[src/rtl/game_pkg.sv]
// game_pkg: shared types, direction codes and controller states for the 2048 move controller.
package game_pkg;
  typedef logic [11:0] tile_t;
  typedef tile_t [3:0][3:0] board_t;
  typedef logic [19:0] score_t;
  localparam logic [3:0] DIR_UP    = 4'b0001;
  localparam logic [3:0] DIR_DOWN  = 4'b0010;
  localparam logic [3:0] DIR_LEFT  = 4'b0100;
  localparam logic [3:0] DIR_RIGHT = 4'b1000;
  localparam tile_t WIN_VALUE_DEFAULT = 12'd2048;
  typedef enum logic [2:0] {INIT_SPAWN, WAIT_DIR, MOVE, COMMIT, SPAWN, CHECK, WON, OVER} state_t;
endpackage

[src/rtl/game_move_controller_if.sv]
// game_move_controller_if: link between the controller and the move/merge datapath.
interface game_move_controller_if;
  import game_pkg::*;
  logic [3:0] mm_direction;
  board_t mm_board_in;
  board_t mm_board_out;
  score_t mm_score_update;
  logic mm_done;
  modport master(output mm_direction, mm_board_in, input mm_board_out, mm_score_update, mm_done);
  modport slave(input mm_direction, mm_board_in, output mm_board_out, mm_score_update, mm_done);
endinterface

[src/rtl/tile_spawner.sv]
// tile_spawner: free-running LFSR plus a one-cell-per-cycle search for an empty cell.
module tile_spawner import game_pkg::*; #(
  parameter logic [15:0] LFSR_SEED = 16'hACE1
) (
  input  logic       clk,
  input  logic       rst,
  input  logic       start,
  input  board_t     board,
  output logic       done,
  output logic       found,
  output logic [1:0] row,
  output logic [1:0] col,
  output tile_t      value
);
  logic [15:0] lfsr;
  logic active, empty;
  logic [3:0] idx, cnt, cur, cnt_cur;
  tile_t val_q;
  // the first cycle of a request tests the LFSR-chosen cell directly, so a full scan is 16 cycles
  always_comb begin
    cur = active ? idx : lfsr[3:0];
    cnt_cur = active ? cnt : 4'd0;
    value = active ? val_q : (lfsr[7:4] == 4'd0 ? 12'd4 : 12'd2);
    empty = board[cur[3:2]][cur[1:0]] == '0;
    found = start && empty;
    done = start && (empty || cnt_cur == 4'd15);
  end
  assign row = cur[3:2];
  assign col = cur[1:0];
  always_ff @(posedge clk or posedge rst)
    if (rst) begin
      lfsr <= LFSR_SEED;
      active <= 1'b0;
      idx <= '0;
      cnt <= '0;
      val_q <= '0;
    end else begin
      lfsr <= {lfsr[14:0], lfsr[15] ^ lfsr[13] ^ lfsr[12] ^ lfsr[10]};
      active <= start && !done;
      idx <= cur + 4'd1;
      cnt <= cnt_cur + 4'd1;
      val_q <= value;
    end
endmodule

[src/rtl/game_move_controller.sv]
// game_move_controller: 2048 game sequencer driving an external move/merge datapath.
module game_move_controller import game_pkg::*; #(
  parameter tile_t       WIN_VALUE = WIN_VALUE_DEFAULT,
  parameter logic [15:0] LFSR_SEED = 16'hACE1
) (
  input  logic       clk,
  input  logic       rst,
  input  logic [3:0] dir_req,
  input  logic       restart,
  game_move_controller_if.master mm,
  output board_t     board,
  output score_t     score,
  output logic       busy,
  output logic       game_won,
  output logic       game_over
);
  state_t state, state_n;
  logic [3:0] dir_q;
  board_t cap_board;
  score_t cap_score;
  logic init_cnt, win, lose, sp_start, sp_done, sp_found;
  logic [1:0] sp_row, sp_col;
  tile_t sp_value;
  logic [20:0] sum;
  tile_spawner #(.LFSR_SEED(LFSR_SEED)) u_spawner (
    .clk(clk), .rst(rst), .start(sp_start), .board(board),
    .done(sp_done), .found(sp_found), .row(sp_row), .col(sp_col), .value(sp_value)
  );
  always_comb begin
    win = 1'b0;
    lose = 1'b1;
    for (int r = 0; r < 4; r++)
      for (int c = 0; c < 4; c++) begin
        win |= board[r][c] == WIN_VALUE;
        lose &= board[r][c] != '0;
      end
    for (int r = 0; r < 4; r++)
      for (int c = 0; c < 3; c++) lose &= board[r][c] != board[r][c+1];
    for (int r = 0; r < 3; r++)
      for (int c = 0; c < 4; c++) lose &= board[r][c] != board[r+1][c];
  end
  always_comb begin
    state_n = state;
    case (state)
      INIT_SPAWN: if (sp_done && init_cnt) state_n = CHECK;
      WAIT_DIR:   if ($onehot(dir_req)) state_n = MOVE;
      MOVE:       if (mm.mm_done) state_n = COMMIT;
      COMMIT:     state_n = cap_board == board ? WAIT_DIR : SPAWN;
      SPAWN:      if (sp_done) state_n = CHECK;
      CHECK:      state_n = win ? WON : lose ? OVER : WAIT_DIR;
      default:    state_n = state;
    endcase
    if (restart) state_n = INIT_SPAWN;
  end
  assign sp_start = (state == INIT_SPAWN || state == SPAWN) && !restart;
  assign busy = !(state inside {WAIT_DIR, WON, OVER});
  assign game_won = state == WON;
  assign game_over = state == OVER;
  assign mm.mm_direction = state == MOVE ? dir_q : 4'd0;
  assign mm.mm_board_in = board;
  assign sum = {1'b0, score} + {1'b0, cap_score};
  always_ff @(posedge clk or posedge rst)
    if (rst) state <= INIT_SPAWN;
    else state <= state_n;
  always_ff @(posedge clk or posedge rst)
    if (rst) begin
      board <= '0;
      score <= '0;
      cap_board <= '0;
      cap_score <= '0;
      dir_q <= '0;
      init_cnt <= 1'b0;
    end else if (restart) begin
      board <= '0;
      score <= '0;
      init_cnt <= 1'b0;
    end else begin
      if (state == WAIT_DIR) dir_q <= dir_req;
      if (state == MOVE && mm.mm_done) begin
        cap_board <= mm.mm_board_out;
        cap_score <= mm.mm_score_update;
      end
      if (state == COMMIT && state_n == SPAWN) begin
        board <= cap_board;
        score <= sum[20] ? '1 : sum[19:0];
      end
      if (sp_start && sp_found) board[sp_row][sp_col] <= sp_value;
      if (state == INIT_SPAWN && sp_done) init_cnt <= !init_cnt;
    end
endmodule

[src/flat_wrapper.sv]
// flat-port wrapper written by rule: the top's interface ports become plain ports
module game_move_controller_flat import game_pkg::*;
#(
  parameter tile_t       WIN_VALUE = WIN_VALUE_DEFAULT,
  parameter logic [15:0] LFSR_SEED = 16'hACE1
)
  (clk, rst, dir_req, restart, board, score, busy, game_won, game_over, mm_mm_direction, mm_mm_board_in, mm_mm_board_out, mm_mm_score_update, mm_mm_done);
  game_move_controller_if mm_i ();
  input  logic clk;
  input  logic rst;
  input  logic [3:0] dir_req;
  input  logic restart;
  output board_t board;
  output score_t score;
  output logic busy;
  output logic game_won;
  output logic game_over;
  output wire logic [$bits(mm_i.mm_direction)-1:0] mm_mm_direction;
  output wire logic [$bits(mm_i.mm_board_in)-1:0] mm_mm_board_in;
  input wire logic [$bits(mm_i.mm_board_out)-1:0] mm_mm_board_out;
  input wire logic [$bits(mm_i.mm_score_update)-1:0] mm_mm_score_update;
  input wire logic [$bits(mm_i.mm_done)-1:0] mm_mm_done;
  assign mm_mm_direction = mm_i.mm_direction;
  assign mm_mm_board_in = mm_i.mm_board_in;
  assign mm_i.mm_board_out = mm_mm_board_out;
  assign mm_i.mm_score_update = mm_mm_score_update;
  assign mm_i.mm_done = mm_mm_done;
  game_move_controller #(.WIN_VALUE(WIN_VALUE), .LFSR_SEED(LFSR_SEED)) u_core (.clk(clk), .rst(rst), .dir_req(dir_req), .restart(restart), .mm(mm_i), .board(board), .score(score), .busy(busy), .game_won(game_won), .game_over(game_over));
endmodule
[config.mk]
export PLATFORM = asap7
export DESIGN_NAME = game_move_controller_flat
export DESIGN_NICKNAME = d
export VERILOG_FILES = /design/src/rtl/game_pkg.sv /design/src/rtl/game_move_controller_if.sv /design/src/rtl/tile_spawner.sv /design/src/rtl/game_move_controller.sv /design/src/flat_wrapper.sv
export SDC_FILE = /design/constraint.sdc
export NUM_CORES = 1
export LEC_CHECK = 0
export BUFFER_PORTS_ARGS = -buffer_cell BUFx3_ASAP7_75t_R
export CAP_MARGIN = 0
export CORE_MARGIN = 0.5
export CORE_UTILIZATION = 60
export CORNER = WC
export DETAILED_ROUTE_END_ITERATION = 6
export GPL_TIMING_DRIVEN = 0
export PLACE_DENSITY = 0.94
export SETUP_SLACK_MARGIN = 40.0
export SLEW_MARGIN = 10
export SYNTH_ARGS = -nofsm -noshare
export SYNTH_HDL_FRONTEND = slang
export SYNTH_HIERARCHICAL = 1
export SYNTH_MINIMUM_KEEP_SIZE = 0
export SYNTH_SLANG_ARGS = --single-unit
export TNS_END_PERCENT = 100
[constraint.sdc]
# times in ps, capacitances in fF
create_clock -name clk -period 6180 [get_ports clk]
set_clock_uncertainty 5 [all_clocks]
set_input_delay 927 -clock clk [delete_from_list [all_inputs] [get_ports clk]]
set_output_delay 927 -clock clk [all_outputs]
set_load 2 [all_outputs]
Word level (Yosys, flattened, before mapping)
Cells that the tools add are included.

Bits in registers: 469. Input port bits: 220. Output and inout port bits: 411. Word-level logic and storage cells: 234.

$add $sub $neg: 6. Magnitude comparators: 4. Equal/unequal tests: 51. Muxes and demuxes: 32. Bitwise gates (word level): 58. Reduce and logical (&&, ||, !) cells: 41.

Operator list (number): 192-bit two-way mux (4); 12-bit inequality test (24); 192-bit bitwise mux (1); 12-bit equality test, second input constant (16); 192-bit equality test (1); 12-bit nonzero test (16); 48-bit binary-select mux with 2-bit select (1); 48-bit demux with 2-bit select (1); 48-bit two-way mux (2); 20-bit two-way mux (3); 1-bit AND (39); 12-bit two-way mux (3); 3-bit two-way mux (9); 12-bit binary-select mux with 2-bit select (1); 12-bit demux with 2-bit select (1); 20-bit by 20-bit adder with 21-bit output (1); 3-bit one-hot mux with 6 select lines (1); 3-bit equality test, second input constant (5); 1-bit bitwise OR (15); 12-bit logical NOT (1); 4-bit two-way mux (3); 1-bit logical AND (11); 4-bit by 1-bit adder with 4-bit output, second input constant (2); 3-bit by 1-bit equality test with 1-bit output, second input constant (2); 16 further kinds (29).

Logic depth before layout (Yosys ltp)
Gate-level depths: netlist of the first run.

Depth after elaboration: 51. Gate-level depth with buffers: 14.

By module
The synthesis of the first run kept the hierarchy.

By module, submodules not included: game_move_controller (instances 1, cells an instance 3400, area an instance 476.095 sq um); tile_spawner (instances 1, cells an instance 197, area an instance 29.772 sq um).

Worst setup path before layout of the first run
Ideal clock, no wire load.

Path type: input port to flip-flop. From: input port restart. To: register u_core/board[165] (netlist name). Library setup time: 34.1 ps. Data arrival time: 1362.1 ps. Setup slack: 4778.8 ps. Stages on the path: 10. Buffers on the path: 3. Cell sequence: BUFx2 -> INVx1 -> AND3x1 -> OA21x2 -> AND2x2 -> AND3x1 -> BUFx2 -> BUFx2 -> AND3x1 -> OA21x2.

Elaborated cells on any way between the ends: 17. Those cells by class: eq/ne (1); mux (9); reduce/logical (7).

RTL lines: start, declared (line flat_wrapper.sv:12) `input logic restart;`; 1-bit logical NOT (line game_move_controller.sv:55) `assign sp_start = (state == INIT_SPAWN || state == SPAWN) && !restart;`; 1-bit logical AND (line game_move_controller.sv:55); named net u_core.sp_start (line game_move_controller.sv:21) `logic init_cnt, win, lose, sp_start, sp_done, sp_found;`; 1-bit logical AND (line tile_spawner.sv:25) `found = start && empty;`; named net u_core.sp_found (line game_move_controller.sv:21); 1-bit logical AND (line game_move_controller.sv:87) `if (sp_start && sp_found) board[sp_row][sp_col] <= sp_value;`; 192-bit two-way mux (line game_move_controller.sv:87); 192-bit two-way mux (line game_move_controller.sv:73) `end else if (restart) begin`.

The timed path passes the listed nets, and every way through them passes these cells. The select of a mux whose other input is x is not followed. A chain may end at the register's enable or synchronous reset.

Worst setup path after layout of the first run
From: input port restart. To: register u_core/board[178] (netlist name).

Elaborated cells on any way between the ends: 17. Those cells by class: eq/ne (1); mux (9); reduce/logical (7).

RTL lines (line): 1-bit logical NOT (game_move_controller.sv:55); 1-bit logical AND (game_move_controller.sv:55); named net u_core.sp_start (game_move_controller.sv:21); 1-bit logical AND (tile_spawner.sv:25); named net u_core.sp_found (game_move_controller.sv:21); 1-bit logical AND (game_move_controller.sv:87); 192-bit two-way mux (game_move_controller.sv:87); 192-bit two-way mux (game_move_controller.sv:73).

The timed path passes the listed nets, and every way through them passes these cells. The select of a mux whose other input is x is not followed.

==> flow_summary.ini, run 1 <==
[run_status]
status = finished clean

[placement]
placed_area_sq_um = 594
gp_congestion = 0.778
hpwl_um = 14400
portBuffers = 629

[floorplan]
coreArea_sq_um = 836
ios = 631
num_rows = 107
die_y_um = 30.0
die_area_sq_um = 902
start_util_pct = 60.5
die_w_um = 30.0

[sta]
drv_slew = 0
min_period_ps = 1437
tightest_slew_ps = 169
fmax_mhz = 696
slew_headroom_pct = 47.0
setup_violations = 0
period_share_pct = 23.3
hold_viol_final = 0
setup-tns-final_ps = 0
rsz0062_at_grt = false

[finish]
fin_util_pct = 72.5
area_growth_pct = 19.8
antennaDiodeCount = 0
fin_area_sq_um = 606
nNetsFinal = 4960
fillers = 3636
layout_commonest_cell = BUFx3
final_cell_mix = BUFx3 (653), BUFx2 (523), OA21x2 (514), DFFASRHQNx1 (469), TIEHIx1 (469)
drive_above_1_share_pct = 50.4

[synth]
synth_area_leaders = DFFASRHQNx1 (35%), XOR2x2 (13%), OA21x2 (10%)
synth.distinct_cells = 48
synthArstFlopShare_pct = 100
ys.flop_type = DFFASRHQNx1
ys_seq_area_share_pct = 35.1
syn_area_sq_um = 506
synth-seq-cells = 469
synth_top_area_share_pct = 35.1
synthCells = 3597
syn_avg_cell_area_sq_um = 0.141
yosys_warnings = 34
synth_area_leader_cell = DFFASRHQNx1

[setup_path]
slowest_delay_ps = 94
setup.worst_path.start = restart
r2r-start = u_core/board[105]$_DFF_PP0_
worstPathMaxFanout = 10
setup.worst_path.class = in2reg
critical_path_required_ps = 6285
startpoint_type = input port
crit_chain = BUFx2 > INVx1 > AND3x1 > OA21x2 > AND2x2 > AND3x1 > BUFx2 > BUFx2 > AND3x1 > OA21x2
crit_buf_inv = 4
critical_path_arrival_ps = 1542
cp_top_family = buffers and inverters
crit_path_end_kind = flop
slowest_stage = AND3x1

[routing]
routed_wirelength_um = 18400
postRouteAntennaNets = 0
dr.pass1.iters = 5
drt_iter0_markers = 1350
post-route-drc-count = 0
wl_per_cell_um = 3.65
vias = 44700
viasPerCell = 8.89

[clock_network]
h-tree-depth = 1
ctsResizeCount = 0
clk_pin_slew_worst_paths_ps = 26
numClockSinks = 469
clk_path_buf_depth = 3
cts_buffers = 28
clockRootBuffer = BUFx8
holdBufCountCts = 0
clkLatencyLatePin_ps = 155
cts_setup_buffers = 0
cts_tree = built

[worst_hold_path]
hold_class = reg2reg
min_from = u_core/u_spawner/lfsr[9]$_DFF_PP0_

[pwr]
p_leak_uw = 9.01
power_uw = 269
power_density_nw_per_um2 = 444
p_int_uw = 163
ir_drop_uv = 277
swShare_pct = 35.9
switchingPower_uw = 96.6
combPwrFrac_pct = 39.3
power_frac_seq_pct = 39.6
p_clk_share_pct = 21.1

[grt]
grt_pass1_wl_um = 25000
grt_use_total_pct = 23.6
grt_max_degree = 40
grt_overflow = 0
grt_pass1_vias = 37900

[run]
cap_violations = 0
-- stage by stage --
step | setup WS (ps) | hold slack (ps) | cells
finish | 4743 | 61.0 | 5028
global route | 4750 | 65.0 | 5028
CTS | 4769 | 63.6 | 5028
detailed placement | 4623 | 64.1 | 4976
global placement | 2545 | 63.4 | 4961
floorplan | 3129 | 62.2 | 4064
-- registers in the layout, summed over array words and instances, names as in the netlist --
register / count
u_core/u_spawner/active: 1
u_core/board: 192
u_core/dir_q: 4
u_core/u_spawner/idx: 4
u_core/u_spawner/cnt: 4
u_core/init_cnt: 1
u_core/u_spawner/val_q: 12
u_core/state: 3
u_core/score: 20
u_core/cap_board: 192
u_core/cap_score: 20
u_core/u_spawner/lfsr: 16
-- layer usage --
metal	wire, um	GRT usage, %	part of all wire [%]	vias to the layer above
M1	-	-	-	13900
M2	4240	46.5	23	22600
M3	7920	43.6	43	6613
M4	4370	15.8	24	1442
M5	1700	11.8	9.3	155
M6	124	0	0.68	8
M7	10	0.0928	0.054	-
-- final cells by class --
type,count,area (sq um),area share (%)
multi-input cells,2277,271,44.8
flip-flops and latches,469,178,29.3
repair buffers,644,59.6,9.83
plain buffers,563,43.9,7.25
tie cells,469,20.5,3.38
inverters,286,12.7,2.09
clock buffers,40,10.7,1.77
well taps,268,7.81,1.29
clock inverters,12,1.57,0.260
-- cell usage after synthesis, types with 2 or more instances --
| master | count |
|---|---|
| AO21x1 | 28 |
| OR2x2 | 12 |
| XOR2x2 | 410 |
| AOI211x1 | 148 |
| BUFx6f | 5 |
| BUFx2 | 521 |
| DFFASRHQNx1 | 469 |
| INVx2 | 2 |
| OR5x1 | 57 |
| OR3x1 | 19 |
| TIEHIx1 | 2 |
| AO221x1 | 75 |
| NOR2x1 | 36 |
| BUFx3 | 24 |
| FAx1 | 2 |
| AND4x1 | 49 |
| AO222x2 | 2 |
| OA211x2 | 17 |
| AO32x1 | 11 |
| MAJx2 | 12 |
| OAI21x1 | 11 |
| AO211x2 | 4 |
| AOI21x1 | 63 |
| NAND3x1 | 2 |
| INVx1 | 282 |
| OA21x2 | 514 |
| OA22x2 | 3 |
| AND3x1 | 165 |
| XNOR2x2 | 65 |
| BUFx12f | 11 |
| BUFx4f | 2 |
| AO22x1 | 33 |
| OA33x2 | 3 |
| AND2x2 | 86 |
| OR4x1 | 119 |
| NAND2x1 | 282 |
| AND5x1 | 23 |
| OAI22x1 | 18 |
-- power by group through the flow --
stage | sequential, uW | combinational, uW | clock [uW]
final | 107 | 106 | 56.7
after global routing | 106 | 107 | 57.8
after CTS | 105 | 103 | 55.7
after detailed placement | 106 | 102 | 0
after global placement | 108 | 100 | 0
after floorplan | 99.5 | 82.4 | 0
-- path summary, 6_finish.rpt --
path | to | slack [ps] | cells after the start
min in group asynchronous | u_core/u_spawner/lfsr[14]$_DFF_PP0_ | 776 | 2
max | u_core/board[178]$_DFF_PP0_ | 4743 | 10
min | u_core/u_spawner/lfsr[10]$_DFF_PP1_ | 61 | 1
min reg2reg | u_core/u_spawner/lfsr[10]$_DFF_PP1_ | 61 | 1
max reg2reg | u_core/board[178]$_DFF_PP0_ | 5225 | 13
max in group asynchronous | u_core/cap_board[172]$_DFFE_PP0P_ | 5032 | 7
-- logic make-up after synthesis --
group / share of synthesized area (%)
simple gates: 15.8
flops: 35.1
xor+xnor: 15.1
other cells: 0.0173
buf+inv: 11.2
fa+ha+maj: 0.392
compound gates: 22.4
Note: power is estimated with default switching activity, not from simulation.
==> run 2, diff against run 1 <==
- ABC_AREA: not set -> 1
- CORE_UTILIZATION: 60 -> 54
- PLACE_DENSITY: 0.94 -> 0.89
- clock period: 6180 -> 1220 ps (I/O delays scaled with it)
==> run 2 against run 1 <==
Effect of this change: worst hold slack got worse by 18 ps; sequential power rose to 5.1 times the previous value; global-route usage fell by 6.2 points; synthesized area rose by 14%; flip-flop and latch count did not move; critical path depth rose by 9; combinational power rose to 7.3 times the previous value; clock-buffer cell count fell by 7; core utilization fell by 8.4 points; first-iteration DRC count fell by 35%.
==> flow_summary.ini, run 2 <==
[run_status]
status = finished clean

[routing]
wl_m4_um = 2760
routed_wirelength_um = 16900
vias = 44500
wl_per_cell_um = 2.83
post-route-drc-count = 0
drt_iter0_markers = 884
routed-wl-m3_um = 8180
postRouteAntennaNets = 0
m2_length_um = 5020
dr.pass1.iters = 7
viasPerCell = 7.45

[synth]
syn_area_sq_um = 576
syn_avg_cell_area_sq_um = 0.127
synth_top_area_share_pct = 30.9
ys_seq_area_share_pct = 30.9
ys.flop_type = DFFASRHQNx1
synth_area_leaders = DFFASRHQNx1 (31%), XOR2x2 (11%), NOR2x1 (11%)
synthCells = 4518
synth.distinct_cells = 39
synth_area_leader_cell = DFFASRHQNx1
ys_top_cells_by_count = NOR2x1 (698), INVx1 (503), NAND2x1 (500), DFFASRHQNx1 (469), AOI21x1 (418)
yosysMostFrequentCell = NOR2x1
synth-seq-cells = 469
synthArstFlopShare_pct = 100
yosys_warnings = 34

[sta]
slew_headroom_pct = 31.8
tightest_slew_ps = 218
setup-tns-final_ps = 0
hold_slack_ps = 43.0
period_share_pct = 69.6
rsz0062_at_grt = false
min_period_ps = 849
fin_ws_ps = 371
setup_violations = 0
drv_slew = 0
fmax_mhz = 1180
hold_viol_final = 0

[grt]
grt_max_degree = 84
grt_overflow = 0
grt_pass1_vias = 39800
grt_use_total_pct = 17.4
grt_pass1_wl_um = 24200

[clock_network]
holdBufCountCts = 0
clkLatencyLatePin_ps = 162
cts_tree = built
numClockSinks = 469
clockRootBuffer = BUFx8
h-tree-depth = 1
ctsResizeCount = 0
cts_buffers = 29
clk_path_buf_depth = 3
cts_setup_buffers = 0
clk_pin_slew_worst_paths_ps = 26

[setup_path]
slowest_delay_ps = 106
setup.worst_path.class = reg2reg
crit_top_cell = NOR2x1
r2r-start = u_core/u_spawner/active$_DFF_PP0_
crit_path_end_kind = flop
critical_path_arrival_ps = 956
r2r_cells = 19
r2r_end = u_core/board[66]$_DFF_PP0_
r2r_setup_slack_ps = 371
crit_chain = BUFx12f > NAND2x1 > NAND2x2 > BUFx6f > NAND2x1 > NOR2x1 > OAI21x1 > AOI21x1 > NOR2x1 > INVx2 > NOR2x2 > NOR2x1 > AND2x2 > AND3x1 > AND3x1 > BUFx2 > BUFx2 > AO21x1 > AOI21x1
critical_path_required_ps = 1327
startpoint_type = flop
slowest_stage = DFFASRHQNx1
worstPathMaxFanout = 10

[finish]
final_cell_mix = BUFx3 (764), NOR2x1 (698), INVx1 (501), NAND2x1 (500)
layout_commonest_cell = BUFx3
fillers = 5318
top_regs = u_core/board (192), u_core/cap_board (192)
antennaDiodeCount = 0
area_growth_pct = 17.4
nNetsFinal = 5874
fin_area_sq_um = 676
drive_above_1_share_pct = 34.3

[placement]
hpwl_um = 13200
gp_congestion = 0.641
pre_cts_ws_ps = 394
portBuffers = 629
placed_area_sq_um = 663

[pwr]
p_leak_uw = 9.41
power_frac_seq_pct = 33.9
swShare_pct = 39.3
combPwrFrac_pct = 48.0
switchingPower_uw = 631
p_int_uw = 966
power_density_nw_per_um2 = 2380
power_uw = 1610
ir_drop_uv = 1940
p_clk_share_pct = 18.1

[floorplan]
die_area_sq_um = 1130
num_rows = 120
ios = 631
die_w_um = 33.7
die_y_um = 33.7
coreArea_sq_um = 1060
start_util_pct = 54.6

[worst_hold_path]
min_from = mm_mm_board_out[127]
hold_depth = 2
hold_class = in2reg
holdPathEnd = u_core/cap_board[127]$_DFFE_PP0P_

[run]
cap_violations = 0
[run 2: cell types whose count changed after synthesis, sizes merged, moves of 147 or more]
cell / previous run / this run
AO21: 29 / 416
AOI21: 63 / 418
NAND2: 283 / 505
OA21: 514 / 22
AOI211: 148 / 1
NOR2: 36 / 700
INV: 286 / 511
XNOR2: 65 / 239
[run 2: final cells by class]
type | instances | area [sq um] | area share (%)
Multi-Input combinational cell | 3022 | 332 | 49.1
Sequential cell | 469 | 178 | 26.3
Timing Repair Buffer | 636 | 57.6 | 8.52
Buffer | 514 | 43.1 | 6.38
Inverter | 511 | 22.7 | 3.36
Tie cell | 469 | 20.5 | 3.03
Clock buffer | 33 | 9.59 | 1.42
Tap cell | 301 | 8.78 | 1.30
Clock inverter | 21 | 3.88 | 0.574
[run 2: worst max-delay path by stage]
stage | startpoint | to | slack (ps) | cells after the start
final | u_core/u_spawner/active$_DFF_PP0_ | u_core/board[66]$_DFF_PP0_ | 371 | 19
after CTS | u_core/u_spawner/active$_DFF_PP0_ | u_core/board[95]$_DFF_PP0_ | 383 | 20
after floorplan | rst | u_core/board[0]$_DFF_PP0_ | 343 | 1
after global routing | u_core/u_spawner/active$_DFF_PP0_ | u_core/board[95]$_DFF_PP0_ | 347 | 20
after global placement | rst | u_core/cap_board[87]$_DFFE_PP0P_ | 63 | 2
after detailed placement | u_core/u_spawner/active$_DFF_PP0_ | u_core/board[138]$_DFF_PP0_ | 394 | 19
[run 2: critical path, delay by kind of cell (launching register included)]
kind | cells | cell delay (ps)
compound gates | 4 | 120
flops | 1 | 106
buf+inv | 5 | 210
simple gates | 10 | 347
[run 2: cells by family (layout without fill, tap and decap cells)]
group	after synthesis	in the layout	synth area share [%]
xor+xnor	640	640	17.9
flops	469	469	30.9
other cells	2	469	0.0152
fa+ha+maj	6	6	0.162
buf+inv	1025	1715	11.4
simple gates	1453	1453	23.0
compound gates	923	923	16.7
[run 2: through the flow]
stage	std cells	utilization, %
2_1_floorplan	4985	-
3_3_place_gp	5915	62.6
3_5_place_dp	5922	62.8
5_1_grt	5976	64.1
4_1_cts	5976	64.1
6_report	5976	64.1
[run 2: power groups by stage]
stage	clock network (uW)	registers [uW]	logic (uW)
after floorplan	0	521	660
after global placement	0	549	745
after detailed placement	0	548	761
after CTS	290	543	764
after global routing	302	550	798
final	291	545	771
[run 2: per-layer routing]
| metal | GRT usage [%] | vias to the layer above |
|---|---|---|
| M1 | - | 15500 |
| M2 | 37.9 | 23700 |
| M3 | 35.5 | 4523 |
| M4 | 6.31 | 737 |
| M5 | 5.59 | 24 |
| M6 | 0.0714 | 2 |
| M7 | 0 | - |
==> run 3, diff against run 2 <==
- ABC_AREA: 1 -> 0
- CORE_UTILIZATION: 54 -> 59
- PLACE_DENSITY: 0.89 -> 0.93
- clock period: 1220 -> 875 ps (I/O delays scaled with it)
==> run 3 against run 2 <==
Effect of this change: the flow now finishes with violations (hold timing); critical path depth decreased by 6; combinational power fell by 9.1%; clock-buffer cell count rose by 11; worst setup slack got worse by 350 ps; first-iteration DRC count grew 84%; critical path type unchanged; critical endpoint is now u_core/board[147]$_DFF_PP0_.
==> flow_summary.ini, run 3 (synthesized netlist as in run 1, its figures left out) <==
[setup_path]
startpoint_type = flop
worstPathMaxFanout = 10
critical_path_arrival_ps = 985
setup.worst_path.class = reg2reg
slowest_stage = DFFASRHQNx1
r2r-start = u_core/board[106]$_DFF_PP0_
crit_chain = BUFx6f > XOR2x2 > OR4x1 > OR4x1 > OR4x1 > OR4x1 > OR4x2 > NAND2x2 > BUFx12f > BUFx12f > OA21x2 > AOI211x1 > OA21x2
critical_path_required_ps = 1005
crit_top_cell = OR4x1
crit_path_end_kind = flop
slowest_delay_ps = 98
r2r_end = u_core/board[147]$_DFF_PP0_
r2r_setup_slack_ps = 20
r2r_cells = 13

[clock_network]
clk_pin_slew_worst_paths_ps = 34
cts_tree = built
cts_buffers = 28
clk_path_buf_depth = 3
numClockSinks = 469
clockRootBuffer = BUFx8
clkLatencyLatePin_ps = 154
h-tree-depth = 1

[floorplan]
start_util_pct = 59.4
die_w_um = 30.3
ios = 631
num_rows = 108
coreArea_sq_um = 852
die_area_sq_um = 917
die_y_um = 30.3

[sta]
fmax_mhz = 1170
drv_slew = 0
setup-tns-final_ps = 0
min_period_ps = 855
hold_viol_final = 1
rsz0062_at_grt = true
setup_violations = 0
slew_headroom_pct = 40.1
period_share_pct = 97.7
hold_slack_ps = -0.364
tightest_slew_ps = 192

[pwr]
ir_drop_uv = 2160
p_leak_uw = 9.11
power_density_nw_per_um2 = 3050

[finish]
drive_above_1_share_pct = 50.9
nNetsFinal = 4983
final_cell_mix = BUFx3 (669), BUFx2 (518), OA21x2 (514), DFFASRHQNx1 (469), TIEHIx1 (469)
area_growth_pct = 20.3
top_regs = u_core/board (192), u_core/cap_board (192)
final_cells = 5054
fin_util_pct = 71.4
layout_commonest_cell = BUFx3
fin_area_sq_um = 608
antennaDiodeCount = 0

[worst_hold_path]
hold_class = in2reg
min_from = mm_mm_board_out[29]
holdPathEnd = u_core/cap_board[29]$_DFFE_PP0P_
hold_depth = 2

[placement]
portBuffers = 629
hpwl_um = 14300
gp_congestion = 0.785
place_inst = 4971
placed_area_sq_um = 592

[run_status]
violations = hold timing
status = finished, violations left

[run]
cap_violations = 0

[grt]
m2_usage_pct = 45.3
grtUsagem4_pct = 14.7
busiest_layer = M2
grt.m3_usage_pct = 41.2
grt_max_degree = 83
grt_overflow = 0
grt_pass1_wl_um = 24900
grt_use_total_pct = 23.0
grt_pass1_vias = 37900

[routing]
post-route-drc-count = 0
viasPerCell = 8.87
wl_per_cell_um = 3.64
vias = 44800
dr.pass1.iters = 7
routed_wirelength_um = 18400
postRouteAntennaNets = 0
drt_iter0_markers = 1627
-- run 3: cell count changes in the layout (fill, tap and decap cells not counted), sizes merged, moves of 222 or more --
cell   delta
AOI21   -355
NOR2    -664
NAND2   -222
INV     -232
AO21    -387
OA21    +492
-- run 3: timing repair --
action                     4_1_cts  5_1_grt
hold endpoints to repair         7       16
gates resized for setup         35       44
setup endpoints to repair      197      187
gates cloned                     0        1
setup buffers                    6        7
hold buffers                     1       16
pin swaps                        2        1
-- run 3: area by class of cell --
class	instances	area, sq um
buffer	563	45.2
clock buffer	44	11.5
clock inverter	8	1.02
fill	3775	243
inverter	286	12.9
multi-input combinational	2277	272
sequential	469	178
tap	271	7.90
tie	469	20.5
timing repair buffer	667	59.9
-- run 3: worst max path at each step --
stage | cells past startpoint | to | from | slack (ps)
floorplan | 1 | u_core/board[0]$_DFF_PP0_ | rst | 50
global route | 12 | u_core/board[147]$_DFF_PP0_ | u_core/board[106]$_DFF_PP0_ | 32
detailed placement | 13 | u_core/board[163]$_DFF_PP0_ | u_core/board[105]$_DFF_PP0_ | -18
finish | 13 | u_core/board[147]$_DFF_PP0_ | u_core/board[106]$_DFF_PP0_ | 20
global placement | 2 | u_core/cap_board[177]$_DFFE_PP0P_ | rst | -213
CTS | 14 | u_core/board[91]$_DFF_PP0_ | u_core/board[177]$_DFF_PP0_ | 41
-- run 3: power breakdown --
part,total (uW),internal (uW),switching [uW]
Clock,410,221,189
Combinational,701,383,310
Sequential,744,562,181
-- run 3: routing by layer --
layer,share of wire [%],wire length [um]
M7,0.59,108
M6,1.3,233
M3,42,7810
M5,9.3,1720
M2,24,4350
M4,23,4190
-- run 3: worst max-delay path, delay by kind of cell, from the launching register on --
| kind | cells | cell delay [ps] |
|---|---|---|
| DFF | 1 | 98 |
| xor gates and xnor gates | 1 | 47 |
| buffers and inverters | 3 | 133 |
| and+or+nand+nor | 6 | 428 |
| AOI/OAI and AO/OA | 3 | 99 |
-- run 3: stage by stage --
stage	setup slack, ps	power (uW)
after global routing	32.0	1870
after detailed placement	-17.9	1410
after global placement	-213	1410
after floorplan	49.6	1240
final	20.1	1860
after CTS	41.3	1810
